===== src/rtl/perf_pkg.sv =====
// Shared definitions for the pipeline performance-counter block.
// Holds the run-state enum, the CPU event channel assignments, and a helper
// that sizes the shadow-select port (NUM_CH channels plus one cycle shadow).
package perf_pkg;

    typedef enum logic [1:0] {
        IDLE = 2'd0,
        RUN  = 2'd1,
        DONE = 2'd2
    } perf_state_e;

    // Event channel wiring on the CPU side
    localparam int CH_STALL  = 0;  // hazard stall, qualified by no branch in ID
    localparam int CH_FLUSH  = 1;  // branch flush
    localparam int CH_RETIRE = 2;  // writeback with RegWrite
    localparam int CH_MEM    = 3;  // data-memory access

    // Select must address every channel shadow plus the cycle shadow.
    function automatic int sel_width(input int num_ch);
        return $clog2(num_ch + 1);
    endfunction

endpackage


===== src/rtl/perf_counter_cell.sv =====
// One event counter with increment enable, saturate-or-wrap behaviour and a
// sticky overflow flag.
//   clk_i  : clock
//   rst_i  : asynchronous active-low reset
//   clr_i  : synchronous clear of count and overflow flag (wins over inc_i)
//   inc_i  : add one this edge
//   cnt_o  : current count
//   ovf_o  : set when an increment would pass all-ones; held until clear/reset
module perf_counter_cell #(
    parameter int CNT_W = 32,
    parameter bit SAT   = 1'b1
) (
    input  logic             clk_i,
    input  logic             rst_i,
    input  logic             clr_i,
    input  logic             inc_i,
    output logic [CNT_W-1:0] cnt_o,
    output logic             ovf_o
);

    logic [CNT_W-1:0] cnt_q, cnt_d;
    logic             ovf_q, ovf_d;

    always_comb begin
        cnt_d = cnt_q;
        ovf_d = ovf_q;
        if (clr_i) begin
            cnt_d = '0;
            ovf_d = 1'b0;
        end else if (inc_i) begin
            if (&cnt_q) begin
                ovf_d = 1'b1;
                cnt_d = SAT ? cnt_q : '0;
            end else begin
                cnt_d = cnt_q + {{(CNT_W-1){1'b0}}, 1'b1};
            end
        end
    end

    always_ff @(posedge clk_i or negedge rst_i) begin
        if (!rst_i) begin
            cnt_q <= '0;
            ovf_q <= 1'b0;
        end else begin
            cnt_q <= cnt_d;
            ovf_q <= ovf_d;
        end
    end

    assign cnt_o = cnt_q;
    assign ovf_o = ovf_q;

endmodule


===== src/rtl/pipe_perf_counters.sv =====
// Pipeline event counters over a bounded run window with an atomic snapshot
// bank and a registered read port.
//   clk_i, rst_i   : clock, asynchronous active-low reset
//   start_i        : IDLE -> RUN
//   clear_i        : zero counters, flags and shadows; back to IDLE
//   freeze_i       : hold event counters in RUN (cycle counter keeps going)
//   event_i        : per-channel event strobes
//   snap_i         : copy live counters (pre-increment values) into shadows
//   rd_sel_i       : shadow select; NUM_CH selects the cycle shadow
//   rd_data_o      : registered shadow read, 0 for out-of-range selects
//   snap_valid_o   : one-cycle pulse after a snapshot
//   cycle_o        : live run-cycle count
//   ovf_o          : sticky per-channel overflow
//   done_o         : high in DONE
module pipe_perf_counters
    import perf_pkg::*;
#(
    parameter int NUM_CH     = 4,
    parameter int CNT_W      = 32,
    parameter int MAX_CYCLES = 64,
    parameter bit SAT        = 1'b1
) (
    input  logic                           clk_i,
    input  logic                           rst_i,
    input  logic                           start_i,
    input  logic                           clear_i,
    input  logic                           freeze_i,
    input  logic [NUM_CH-1:0]              event_i,
    input  logic                           snap_i,
    input  logic [sel_width(NUM_CH)-1:0]   rd_sel_i,
    output logic [CNT_W-1:0]               rd_data_o,
    output logic                           snap_valid_o,
    output logic [CNT_W-1:0]               cycle_o,
    output logic [NUM_CH-1:0]              ovf_o,
    output logic                           done_o
);

    localparam int               SEL_W    = sel_width(NUM_CH);
    localparam logic [SEL_W-1:0] LAST_SEL = SEL_W'(NUM_CH);
    // Cycle count just before the window closes; unused when MAX_CYCLES = 0.
    localparam logic [CNT_W-1:0] LAST_CYC = CNT_W'(MAX_CYCLES - 1);

    perf_state_e      state_q, state_d;
    logic [CNT_W-1:0] cnt_all  [0:NUM_CH];  // index NUM_CH is the cycle counter
    logic [CNT_W-1:0] shadow_q [0:NUM_CH];
    logic [CNT_W-1:0] rd_data_q;
    logic             snap_valid_q;
    logic             run;
    logic             cyc_ovf_unused;

    assign run = (state_q == RUN);

    // ---------------- run-state machine ----------------
    always_comb begin
        state_d = state_q;
        if (clear_i) begin
            state_d = IDLE;
        end else begin
            case (state_q)
                IDLE:    if (start_i) state_d = RUN;
                RUN:     if (MAX_CYCLES != 0 && cycle_o == LAST_CYC) state_d = DONE;
                DONE:    state_d = DONE;
                default: state_d = IDLE;
            endcase
        end
    end

    always_ff @(posedge clk_i or negedge rst_i) begin
        if (!rst_i) state_q <= IDLE;
        else        state_q <= state_d;
    end

    // ---------------- counters ----------------
    generate
        for (genvar gi = 0; gi <= NUM_CH; gi++) begin : g_cell
            if (gi < NUM_CH) begin : g_evt
                perf_counter_cell #(.CNT_W(CNT_W), .SAT(SAT)) u_cell (
                    .clk_i (clk_i),
                    .rst_i (rst_i),
                    .clr_i (clear_i),
                    .inc_i (run && !freeze_i && event_i[gi]),
                    .cnt_o (cnt_all[gi]),
                    .ovf_o (ovf_o[gi])
                );
            end else begin : g_cyc
                perf_counter_cell #(.CNT_W(CNT_W), .SAT(SAT)) u_cell (
                    .clk_i (clk_i),
                    .rst_i (rst_i),
                    .clr_i (clear_i),
                    .inc_i (run),
                    .cnt_o (cnt_all[gi]),
                    .ovf_o (cyc_ovf_unused)
                );
            end
        end
    endgenerate

    assign cycle_o = cnt_all[NUM_CH];

    // ---------------- snapshot bank and read port ----------------
    // Shadows sample the counter outputs, i.e. the values before this edge's
    // increments, so every channel lands in the bank from the same cycle.
    always_ff @(posedge clk_i or negedge rst_i) begin
        if (!rst_i) begin
            for (int i = 0; i <= NUM_CH; i++) shadow_q[i] <= '0;
            snap_valid_q <= 1'b0;
            rd_data_q    <= '0;
        end else begin
            if (clear_i) begin
                for (int i = 0; i <= NUM_CH; i++) shadow_q[i] <= '0;
            end else if (snap_i) begin
                for (int i = 0; i <= NUM_CH; i++) shadow_q[i] <= cnt_all[i];
            end
            snap_valid_q <= snap_i && !clear_i;
            // Reads see the bank as it was before this edge's capture.
            if (rd_sel_i <= LAST_SEL) rd_data_q <= shadow_q[rd_sel_i];
            else                      rd_data_q <= '0;
        end
    end

    assign rd_data_o    = rd_data_q;
    assign snap_valid_o = snap_valid_q;
    assign done_o       = (state_q == DONE);

endmodule

===== config.mk =====
export PLATFORM = asap7
export DESIGN_NAME = pipe_perf_counters
export DESIGN_NICKNAME = d
export VERILOG_FILES = /design/src/rtl/perf_pkg.sv /design/src/rtl/perf_counter_cell.sv /design/src/rtl/pipe_perf_counters.sv
export SDC_FILE = /design/constraint.sdc
export NUM_CORES = 1
export LEC_CHECK = 0
export BUFFER_PORTS_ARGS = -buffer_cell BUFx2_ASAP7_75t_R
export CELL_PAD_IN_SITES_DETAIL_PLACEMENT = 1
export CELL_PAD_IN_SITES_GLOBAL_PLACEMENT = 1
export CORE_ASPECT_RATIO = 0.5
export CORE_MARGIN = 1.5
export CORE_UTILIZATION = 46
export CORNER = BC
export CTS_CLUSTER_SIZE = 20
export DETAILED_ROUTE_END_ITERATION = 8
export PLACE_DENSITY = 0.77
export SLEW_MARGIN = 20
export SYNTH_ARGS = -nofsm -noshare
export SYNTH_HDL_FRONTEND = slang
export SYNTH_HIERARCHICAL = 1
export SYNTH_MINIMUM_KEEP_SIZE = 0
export SYNTH_SLANG_ARGS = --single-unit

===== constraint.sdc =====
# times in ps, capacitances in fF
create_clock -name clk_i -period 220 [get_ports clk_i]
set_clock_uncertainty 10 [all_clocks]
set_input_delay 0 -clock clk_i [delete_from_list [all_inputs] [get_ports clk_i]]
set_output_delay 0 -clock clk_i [all_outputs]
set_load 10 [all_outputs]

==> reports/results.ini, run 1 <==
[status]
status = finished with violations
violations = setup timing

[floorplanning]
core_area_sq_um = 608
start_util_pct = 46.9
die-area_sq_um = 788
fp.dieW_microns = 38.2
rows = 64
die_h_microns = 20.6
io_pins = 83

[placement]
place_inst = 2741
post-dp-hpwl_microns = 5520
globalplace.congestion = 0.589
port_buffers = 82

[route]
vias_per_cell = 7.80
routed-via-count = 22700
initialDrtViolationCount = 745
drc = 0
ant_nets = 0
route.m3.wl_microns = 3830
dr_wl_m4_microns = 763
wl_m2_microns = 2920
finalWirelength_microns = 7670
post_drt_wl_per_cell_microns = 2.64
dr.pass1.iters = 5

[setup_path]
slowest_delay_ps = 51
start_kind = register
r2r-start = state_q[0]$_DFFE_PN0P_
crit_chain = INVx2, AND3x4, AND2x4, OA31x2, BUFx6f, AND4x1, OA211x2
endpoint_kind = register
required_ps = 262
worst_path_max_delay_cell = DFFASRHQNx1
worstPathArrival_ps = 280
path_delay_family = simple AND/OR/NAND/NOR gates
cp_num_buf_inv = 2
crit_type = register to register
rrSetupSlack_ps = -18
timing.critical_path.from = state_q[0]$_DFFE_PN0P_
worstPathMaxFanout = 7

[clocking]
cts_buffers = 21
numClockSinks = 359
cts.clk_slew.worst_paths_ps = 15
cts_buffer_depth = 3
clkLatencyLatePin_ps = 71
htreeDepth = 1
cts-root-buf = BUFx8
tritoncts = done

[final_layout]
antenna_cells = 0
drive_above_1_share_pct = 35.9
nNetsFinal = 2760
area_growth_syn_to_layout_pct = 24.1
fin_cells = 2907
fillCellCount = 4313

[global_route]
grt_usage_pct = 11.1
grt_max_degree = 82
first_global_vias = 20200
grt_pass1_wl_microns = 11500
grt.overflow.total = 0

[power]
power.density_nw_per_um2 = 11200
irDropWorstVdd_uv = 5770
power_leakage_nw = 204
total_power_mw = 3.97

[synthesis]
avgSynthCellArea_sq_um = 0.145
netlist_instances = 1970
netlist_area_sq_um = 286
ys_warn_count = 37

[timing]
fin_crit_sh_pct = 108
finalHoldViolCount = 0
slew_headroom_pct = 26.1
max_freq_ghz = 4.20
period_needed_ps = 238
tightest_slew_ps = 236
rsz0062_at_grt = yes
drv_slew = 0
worst_slack_ps = -18.2
setup_violations = 122

[hold_path]
min_path_type = input pin to register
worstHoldStart = event_i[0]

[job]
max-cap-violations = 0

state kept, by name (all words and copies together) (netlist names):
name	count
g_cell.g_evt.u_cell/ovf_o	4
g_cell.g_evt.u_cell/cnt_o	128
g_cell.g_cyc.u_cell/cnt_o	32
state_q	2
snap_valid_o	1
rd_data_o	32
shadow_q	160
layer usage:
layer	track usage [%]	up-vias	share of wire [%]
M7	0	-	0
M6	0	0	0
M5	1.29	0	2.1
M4	2.16	155	9.9
M3	22.9	1478	50
M2	27.9	13000	38
M1	-	8032	-
worst reg2reg max path: cells and delay by family, from the launching register on:
kind                   cells  stage delay [ps]
buffers and inverters      2               34
AO/OA/AOI/OAI              2               52
AND/OR/NAND/NOR            3               72
flip-flops                 1               51
power breakdown:
| part | internal (mW) | leakage [nW] | switching, mW |
|---|---|---|---|
| Sequential | 1.56 | 37.0 | 0.0536 |
| Combinational | 0.259 | 160 | 0.443 |
| Clock | 0.817 | 6.37 | 0.836 |
| Total | 2.64 | 204 | 1.33 |
final timing paths:
kind                                                                 to  depth (start not counted)
hold / removal             g_cell[0].g_evt.u_cell/cnt_o[25]$_DFFE_PN0P_                          8
hold reg to reg            g_cell[4].g_cyc.u_cell/cnt_o[31]$_DFFE_PN0P_                          2
min in group asynchronous                        state_q[0]$_DFFE_PN0P_                          6
setup reg to reg           g_cell[1].g_evt.u_cell/cnt_o[10]$_DFFE_PN0P_                          7
setup / recovery           g_cell[1].g_evt.u_cell/cnt_o[10]$_DFFE_PN0P_                          7
max in group asynchronous                      shadow_q[22]$_DFFE_PN0P_                          7
final cells by class:
class | instances | area (sq um) | share of cell area [%]
clock buffers | 22 | 6.37 | 1.80
tie cells | 359 | 15.7 | 4.43
inverters | 247 | 11.0 | 3.09
flip-flops and latches | 359 | 136 | 38.4
well taps | 161 | 4.69 | 1.32
repair buffers | 538 | 49.8 | 14.1
multi-input cells | 1221 | 131 | 36.9
stage by stage:
stage          util, %  TNS (ps)  cell area (sq um)  setup slack [ps]  hold WS (ps)
2_1_floorplan        -     -1176                302             -15.6         -26.9
3_3_place_gp      54.5     -2023                331             -28.1         -3.11
3_5_place_dp      54.5     -2197                331             -29.1         -1.17
4_1_cts           57.2      -531                348             -12.4         0.411
5_1_grt           58.2     -1241                354             -18.5          1.27
6_report          58.2      -969                354             -18.2          3.92
repair_timing:
item	in CTS	in global routing
cloned	9	4
endpoints found under the hold margin	575	2
setup endpoints to repair	149	149
hold buffers	49	1
resized for setup	60	35
setup buffers	37	46
pin swaps	59	90
cells in the final DEF, fill, tap and decap left out, types with 35 or more instances in the layout:
| cell | n |
|---|---|
| OR3x1 | 53 |
| BUFx6f | 73 |
| INVx1 | 239 |
| DFFASRHQNx1 | 359 |
| BUFx2 | 135 |
| NOR2x1 | 93 |
| AND2x2 | 35 |
| OA21x2 | 47 |
| OA211x2 | 228 |
| NAND2x1 | 234 |
| AND3x1 | 64 |
| TIEHIx1 | 359 |
| OR4x1 | 108 |
| AO21x1 | 101 |
| OR2x2 | 36 |
| BUFx3 | 329 |
(Power assumes the default switching activity.)
==> run 2: changes to the inputs <==
--- a/config.mk
+++ b/config.mk
@@ -12,9 +12,11 @@
 export CORE_MARGIN = 1.5
 export CORE_UTILIZATION = 46
 export CORNER = BC
+export CTS_BUF_LIST = BUFx8_ASAP7_75t_R BUFx16f_ASAP7_75t_R
 export CTS_CLUSTER_SIZE = 20
 export DETAILED_ROUTE_END_ITERATION = 8
 export PLACE_DENSITY = 0.77
+export RECOVER_POWER = 100
 export SLEW_MARGIN = 20
 export SYNTH_ARGS = -nofsm -noshare
 export SYNTH_HDL_FRONTEND = slang
==> run 2 against run 1 <==
The run ends with slew limit, setup timing unresolved. Die area is the same. Core utilization is 0.33 points lower. Fmax decreased by 1.8%. Critical path depth stayed put. Register-to-register slack barely moved. Global-route usage unchanged. Final area fell by 0.57%. Sequential power about the same. Routed wire length shrank 0.26%. Worst setup slack worse by 4.2 ps. First-iteration DRC count is 1.1% higher. Worst hold slack improved by 0.12 ps. Highest routed layer unchanged.
==> reports/results.ini, run 2 (same netlist as run 1, synthesis figures left out) <==
[setup_path]
start_kind = input pin
worstPathMaxFanout = 81
worstPathArrival_ps = 286
crit_type = input pin to register
required_ps = 264
endpoint_kind = register

[route]
route.m3.wl_microns = 3820
drc = 0
ant_nets = 0
dr.pass1.iters = 4
post_drt_wl_per_cell_microns = 2.63
wl_m2_microns = 2890
routed-via-count = 22600
finalWirelength_microns = 7650
vias_per_cell = 7.79
initialDrtViolationCount = 753
dr_wl_m4_microns = 783

[floorplanning]
die-area_sq_um = 788
die_h_microns = 20.6
core_area_sq_um = 608
start_util_pct = 46.9
rows = 64
fp.dieW_microns = 38.2
io_pins = 83

[clocking]
numClockSinks = 359
cts_buffers = 21
tritoncts = done
clkLatencyLatePin_ps = 71
cts_buffer_depth = 3
cts.clk_slew.worst_paths_ps = 12
cts-root-buf = BUFx8
htreeDepth = 1

[final_layout]
fin_cells = 2907
top_register = shadow_q
antenna_cells = 0
area_growth_syn_to_layout_pct = 23.4
drive_above_1_share_pct = 35.8
largest_reg_flops = 160
finalInstanceArea_sq_um = 352
nNetsFinal = 2760
layout_common_cells = DFFASRHQNx1, TIEHIx1, BUFx3, INVx1, NAND2x1

[timing]
slew_headroom_pct = -12.2
fin_hold_ws_ps = 4.03
drv_slew = 48
tightest_slew_ps = 359
finalHoldViolCount = 0
period_needed_ps = 242
rsz0062_at_grt = yes
fin_crit_sh_pct = 110
max_freq_ghz = 4.13
setup_violations = 126
worst_slack_ps = -22.4

[placement]
post_dp_cell_area_sq_um = 331
globalplace.congestion = 0.589
place_inst = 2741
port_buffers = 82
post-dp-hpwl_microns = 5520

[power]
irDropWorstVdd_uv = 5770
p_clk_share_pct = 41.6
swShare_pct = 33.5
total_power_mw = 3.96
cell_internal_pwr_mw = 2.63
seqPwrFrac_pct = 40.8
power_leakage_nw = 200
power.density_nw_per_um2 = 11200
p_sw_mw = 1.33
pwr-share-comb_pct = 17.6

[global_route]
first_global_vias = 20200
grt_max_degree = 82
grt.overflow.total = 0
grt_pass1_wl_microns = 11500
grt_usage_pct = 11.1

[status]
status = finished with violations
violations = slew limit, setup timing

[hold_path]
min_path_type = input pin to register

[job]
max-cap-violations = 0

-- run 2: per-stage QoR --
stage	utilization, %	TNS [ps]	setup WS [ps]
finish	57.9	-944	-22.4
global route	57.9	-1237	-18.5
CTS	57.2	-531	-12.4
detailed placement	54.5	-2197	-29.1
global placement	54.5	-2023	-28.1
floorplan	-	-1176	-15.6
-- run 2: path summary, 6_finish.rpt --
| path | startpoint | endpoint | slack, ps | cells past startpoint |
|---|---|---|---|---|
| setup reg to reg | state_q[0]$_DFFE_PN0P_ | g_cell[1].g_evt.u_cell/cnt_o[12]$_DFFE_PN0P_ | -18 | 7 |
| setup / recovery | rd_sel_i[1] | rd_data_o[23]$_DFF_PN0_ | -22 | 7 |
| hold reg to reg | g_cell[4].g_cyc.u_cell/cnt_o[31]$_DFFE_PN0P_ | g_cell[4].g_cyc.u_cell/cnt_o[31]$_DFFE_PN0P_ | 41 | 2 |
| max in group asynchronous | rst_i | shadow_q[20]$_DFFE_PN0P_ | 31 | 7 |
| min in group asynchronous | rst_i | state_q[0]$_DFFE_PN0P_ | 6 | 6 |
| hold / removal | event_i[0] | g_cell[0].g_evt.u_cell/cnt_o[25]$_DFFE_PN0P_ | 4 | 8 |
-- run 2: area by class of cell --
cell class / count / area [sq um]
multi-input combinational: 1221 / 131
sequential: 359 / 136
clock buffer: 21 / 6.30
clock inverter: 1 / 0.0437
tie: 359 / 15.7
timing repair buffer: 538 / 47.9
tap: 161 / 4.69
inverter: 247 / 10.9
fill: 4327 / 256
-- run 2: timing repair --
action,CTS,global route
pin swaps,59,90
endpoints found under the hold margin,575,2
setup buffers,37,46
gates cloned,9,4
resized for setup,60,35
hold buffers,49,1
setup endpoints to repair,149,149
-- run 2: per-layer routing --
metal / global-route usage (%) / share of wire (%) / vias to the layer above
M2: 27.9 / 38 / 13000
M3: 22.9 / 50 / 1487
M6: 0 / 0 / 0
M7: 0 / 0 / -
M1: - / - / 8032
M4: 2.16 / 10 / 149
M5: 1.29 / 2.1 / 0
-- run 2: power groups by stage --
stage | Sequential [mW] | Clock [mW] | Combinational, mW
floorplan | 1.64 | 0 | 0.496
global placement | 1.65 | 0 | 0.645
detailed placement | 1.65 | 0 | 0.650
CTS | 1.62 | 1.65 | 0.686
global route | 1.62 | 1.72 | 0.729
finish | 1.62 | 1.65 | 0.697
-- run 2: critical path, stage by stage --
cell     delay (ps)
BUFx2            11
BUFx2            18
BUFx2            57
NAND2x1          55
OA211x2          25
AO21x1           15
BUFx2            14
==> run 3: changes to the inputs <==
--- a/config.mk
+++ b/config.mk
@@ -6,17 +6,18 @@
 export NUM_CORES = 1
 export LEC_CHECK = 0
 export BUFFER_PORTS_ARGS = -buffer_cell BUFx2_ASAP7_75t_R
-export CELL_PAD_IN_SITES_DETAIL_PLACEMENT = 1
-export CELL_PAD_IN_SITES_GLOBAL_PLACEMENT = 1
+export CELL_PAD_IN_SITES_DETAIL_PLACEMENT = 0
+export CELL_PAD_IN_SITES_GLOBAL_PLACEMENT = 2
 export CORE_ASPECT_RATIO = 0.5
 export CORE_MARGIN = 1.5
-export CORE_UTILIZATION = 46
+export CORE_UTILIZATION = 39
 export CORNER = BC
 export CTS_BUF_LIST = BUFx8_ASAP7_75t_R BUFx16f_ASAP7_75t_R
 export CTS_CLUSTER_SIZE = 20
 export DETAILED_ROUTE_END_ITERATION = 8
 export PLACE_DENSITY = 0.77
 export RECOVER_POWER = 100
+export SETUP_SLACK_MARGIN = 30.0
 export SLEW_MARGIN = 20
 export SYNTH_ARGS = -nofsm -noshare
 export SYNTH_HDL_FRONTEND = slang
==> run 3 against run 2 <==
The flow finishes with violations (hold timing, setup timing). First-iteration DRC count decreased by 23%. Fmax increased by 3.2%. Total power increased by 1.0%. Non-clock buffer count increased by 15. Clock power about the same. Via count decreased by 1.6%. Clock-buffer cell count unchanged. Sequential power about the same. Global-route usage decreased by 1.5 points. Die area increased by 16%.
==> reports/results.ini, run 3 (same netlist as run 1, synthesis figures left out) <==
[route]
routed-via-count = 22300
vias_per_cell = 7.58
initialDrtViolationCount = 579
ant_nets = 0
drc = 0
post_drt_wl_per_cell_microns = 2.57
finalWirelength_microns = 7560
dr.pass1.iters = 4

[final_layout]
fin_cells = 2937
nNetsFinal = 2774
top_register = shadow_q
drive_above_1_share_pct = 36.7
layout_common_cells = DFFASRHQNx1, TIEHIx1, BUFx3, NAND2x1, INVx1
area_growth_syn_to_layout_pct = 25.2
fillCellCount = 3926
largest_reg_flops = 160
antenna_cells = 0
final_util_pct = 49.5

[power]
power.density_nw_per_um2 = 11200
power_leakage_nw = 209
irDropWorstVdd_uv = 5960

[clocking]
cts_buffers = 21
clkLatencyLatePin_ps = 73
htreeDepth = 1
cts_buffer_depth = 3
cts.clk_slew.worst_paths_ps = 12
cts-root-buf = BUFx8
tritoncts = done
numClockSinks = 359

[timing]
fin_setup_tns_ps = -844
fin_hold_ws_ps = -6.01
worst_slack_ps = -14.9
finalHoldViolCount = 5
max_freq_ghz = 4.26
drv_slew = 0
fin_crit_sh_pct = 107
rsz0062_at_grt = yes
tightest_slew_ps = 234
setup_violations = 142
slew_headroom_pct = 27.0
period_needed_ps = 235

[status]
status = finished with violations
violations = hold timing, setup timing

[global_route]
grt_pass1_wl_microns = 11200
grt_usage_pct = 9.61
first_global_vias = 19400
grt_max_degree = 72
grt.overflow.total = 0

[placement]
place_inst = 2770
post-dp-hpwl_microns = 5460
pre_cts_slack_ps = -28.9
globalplace.congestion = 0.586
port_buffers = 82

[floorplanning]
rows = 70
fp.dieW_microns = 41.3
die-area_sq_um = 913
io_pins = 83
start_util_pct = 39.5
core_area_sq_um = 723
die_h_microns = 22.1

[setup_path]
endpoint_kind = register
rr_worst_depth = 8
r2r_end = g_cell[2].g_evt.u_cell/cnt_o[20]$_DFFE_PN0P_
start_kind = input pin
crit_type = input pin to register
rrSetupSlack_ps = -12
worstPathMaxFanout = 60
r2r-start = state_q[0]$_DFFE_PN0P_
worstPathArrival_ps = 280
required_ps = 265

[job]
max-cap-violations = 0

[hold_path]
min_path_type = input pin to asynchronous set/reset pin

run 3: cell count changes in the layout (fill, tap and decap cells not counted), moves of 6 or more:
cell	delta
INVx2	+8
BUFx6f	+20
BUFx2	-29
BUFx12f	+8
INVx1	-12
BUFx3	+10
BUFx4f	+6
run 3: through the flow:
stage,power (mW),hold slack [ps],area [sq um]
floorplan,2.14,-26.9,302
global placement,2.30,-5.57,332
detailed placement,2.30,-5.33,332
CTS,4.01,0.584,355
global route,4.12,-0.0378,358
finish,4.00,-6.01,358
run 3: timing repair:
item	CTS	global route
setup endpoints to repair	191	185
hold endpoints to repair	701	0
cloned	3	4
pin swaps	131	72
setup buffers	69	22
gates resized for setup	156	46
hold buffers	46	0
run 3: final cells by class:
cell class	instances	area [sq um]	share of cell area (%)
Clock buffer	21	6.30	1.76
Clock inverter	2	0.190	0.0530
Inverter	247	11.2	3.14
Multi-Input combinational cell	1220	131	36.5
Sequential cell	359	136	38.1
Tap cell	176	5.13	1.44
Tie cell	359	15.7	4.39
Timing Repair Buffer	553	52.4	14.7
run 3: worst max-delay path: stages:
cell     delay (ps)
BUFx2            11
BUFx2            12
BUFx2            12
BUFx2            12
BUFx2            12
BUFx2            13
INVx1            33
BUFx2            80
OA211x2          42
run 3: worst max-delay path by stage:
stage / from / end / depth (start not counted)
2_1_floorplan: g_cell[0].g_evt.u_cell/cnt_o[0]$_DFFE_PN0P_ / g_cell[0].g_evt.u_cell/cnt_o[0]$_DFFE_PN0P_ / 8
3_3_place_gp: state_q[0]$_DFFE_PN0P_ / g_cell[0].g_evt.u_cell/cnt_o[23]$_DFFE_PN0P_ / 8
3_5_place_dp: state_q[0]$_DFFE_PN0P_ / g_cell[2].g_evt.u_cell/cnt_o[29]$_DFFE_PN0P_ / 9
4_1_cts: g_cell[4].g_cyc.u_cell/cnt_o[0]$_DFFE_PN0P_ / g_cell[4].g_cyc.u_cell/cnt_o[25]$_DFFE_PN0P_ / 6
5_1_grt: state_q[0]$_DFFE_PN0P_ / g_cell[2].g_evt.u_cell/cnt_o[20]$_DFFE_PN0P_ / 8
6_report: snap_i / shadow_q[117]$_DFFE_PN0P_ / 9
run 3: per-layer routing:
| metal | vias up | part of all wire (%) | routed length [microns] | GRT usage (%) |
|---|---|---|---|---|
| M7 | - | 0 | 0 | 0 |
| M6 | 0 | 0 | 0 | 0 |
| M5 | 0 | 1.7 | 126 | 0.936 |
| M4 | 132 | 7.4 | 559 | 1.63 |
| M3 | 1160 | 49 | 3680 | 19.4 |
| M2 | 12900 | 42 | 3190 | 24.8 |
| M1 | 8060 | - | - | - |
run 3: power breakdown:
group          leakage, nW  switching [mW]  internal (mW)  total (mW)
logic                  165           0.439          0.263       0.702
registers             37.0          0.0548           1.56        1.62
clock network         6.47           0.858          0.820        1.68
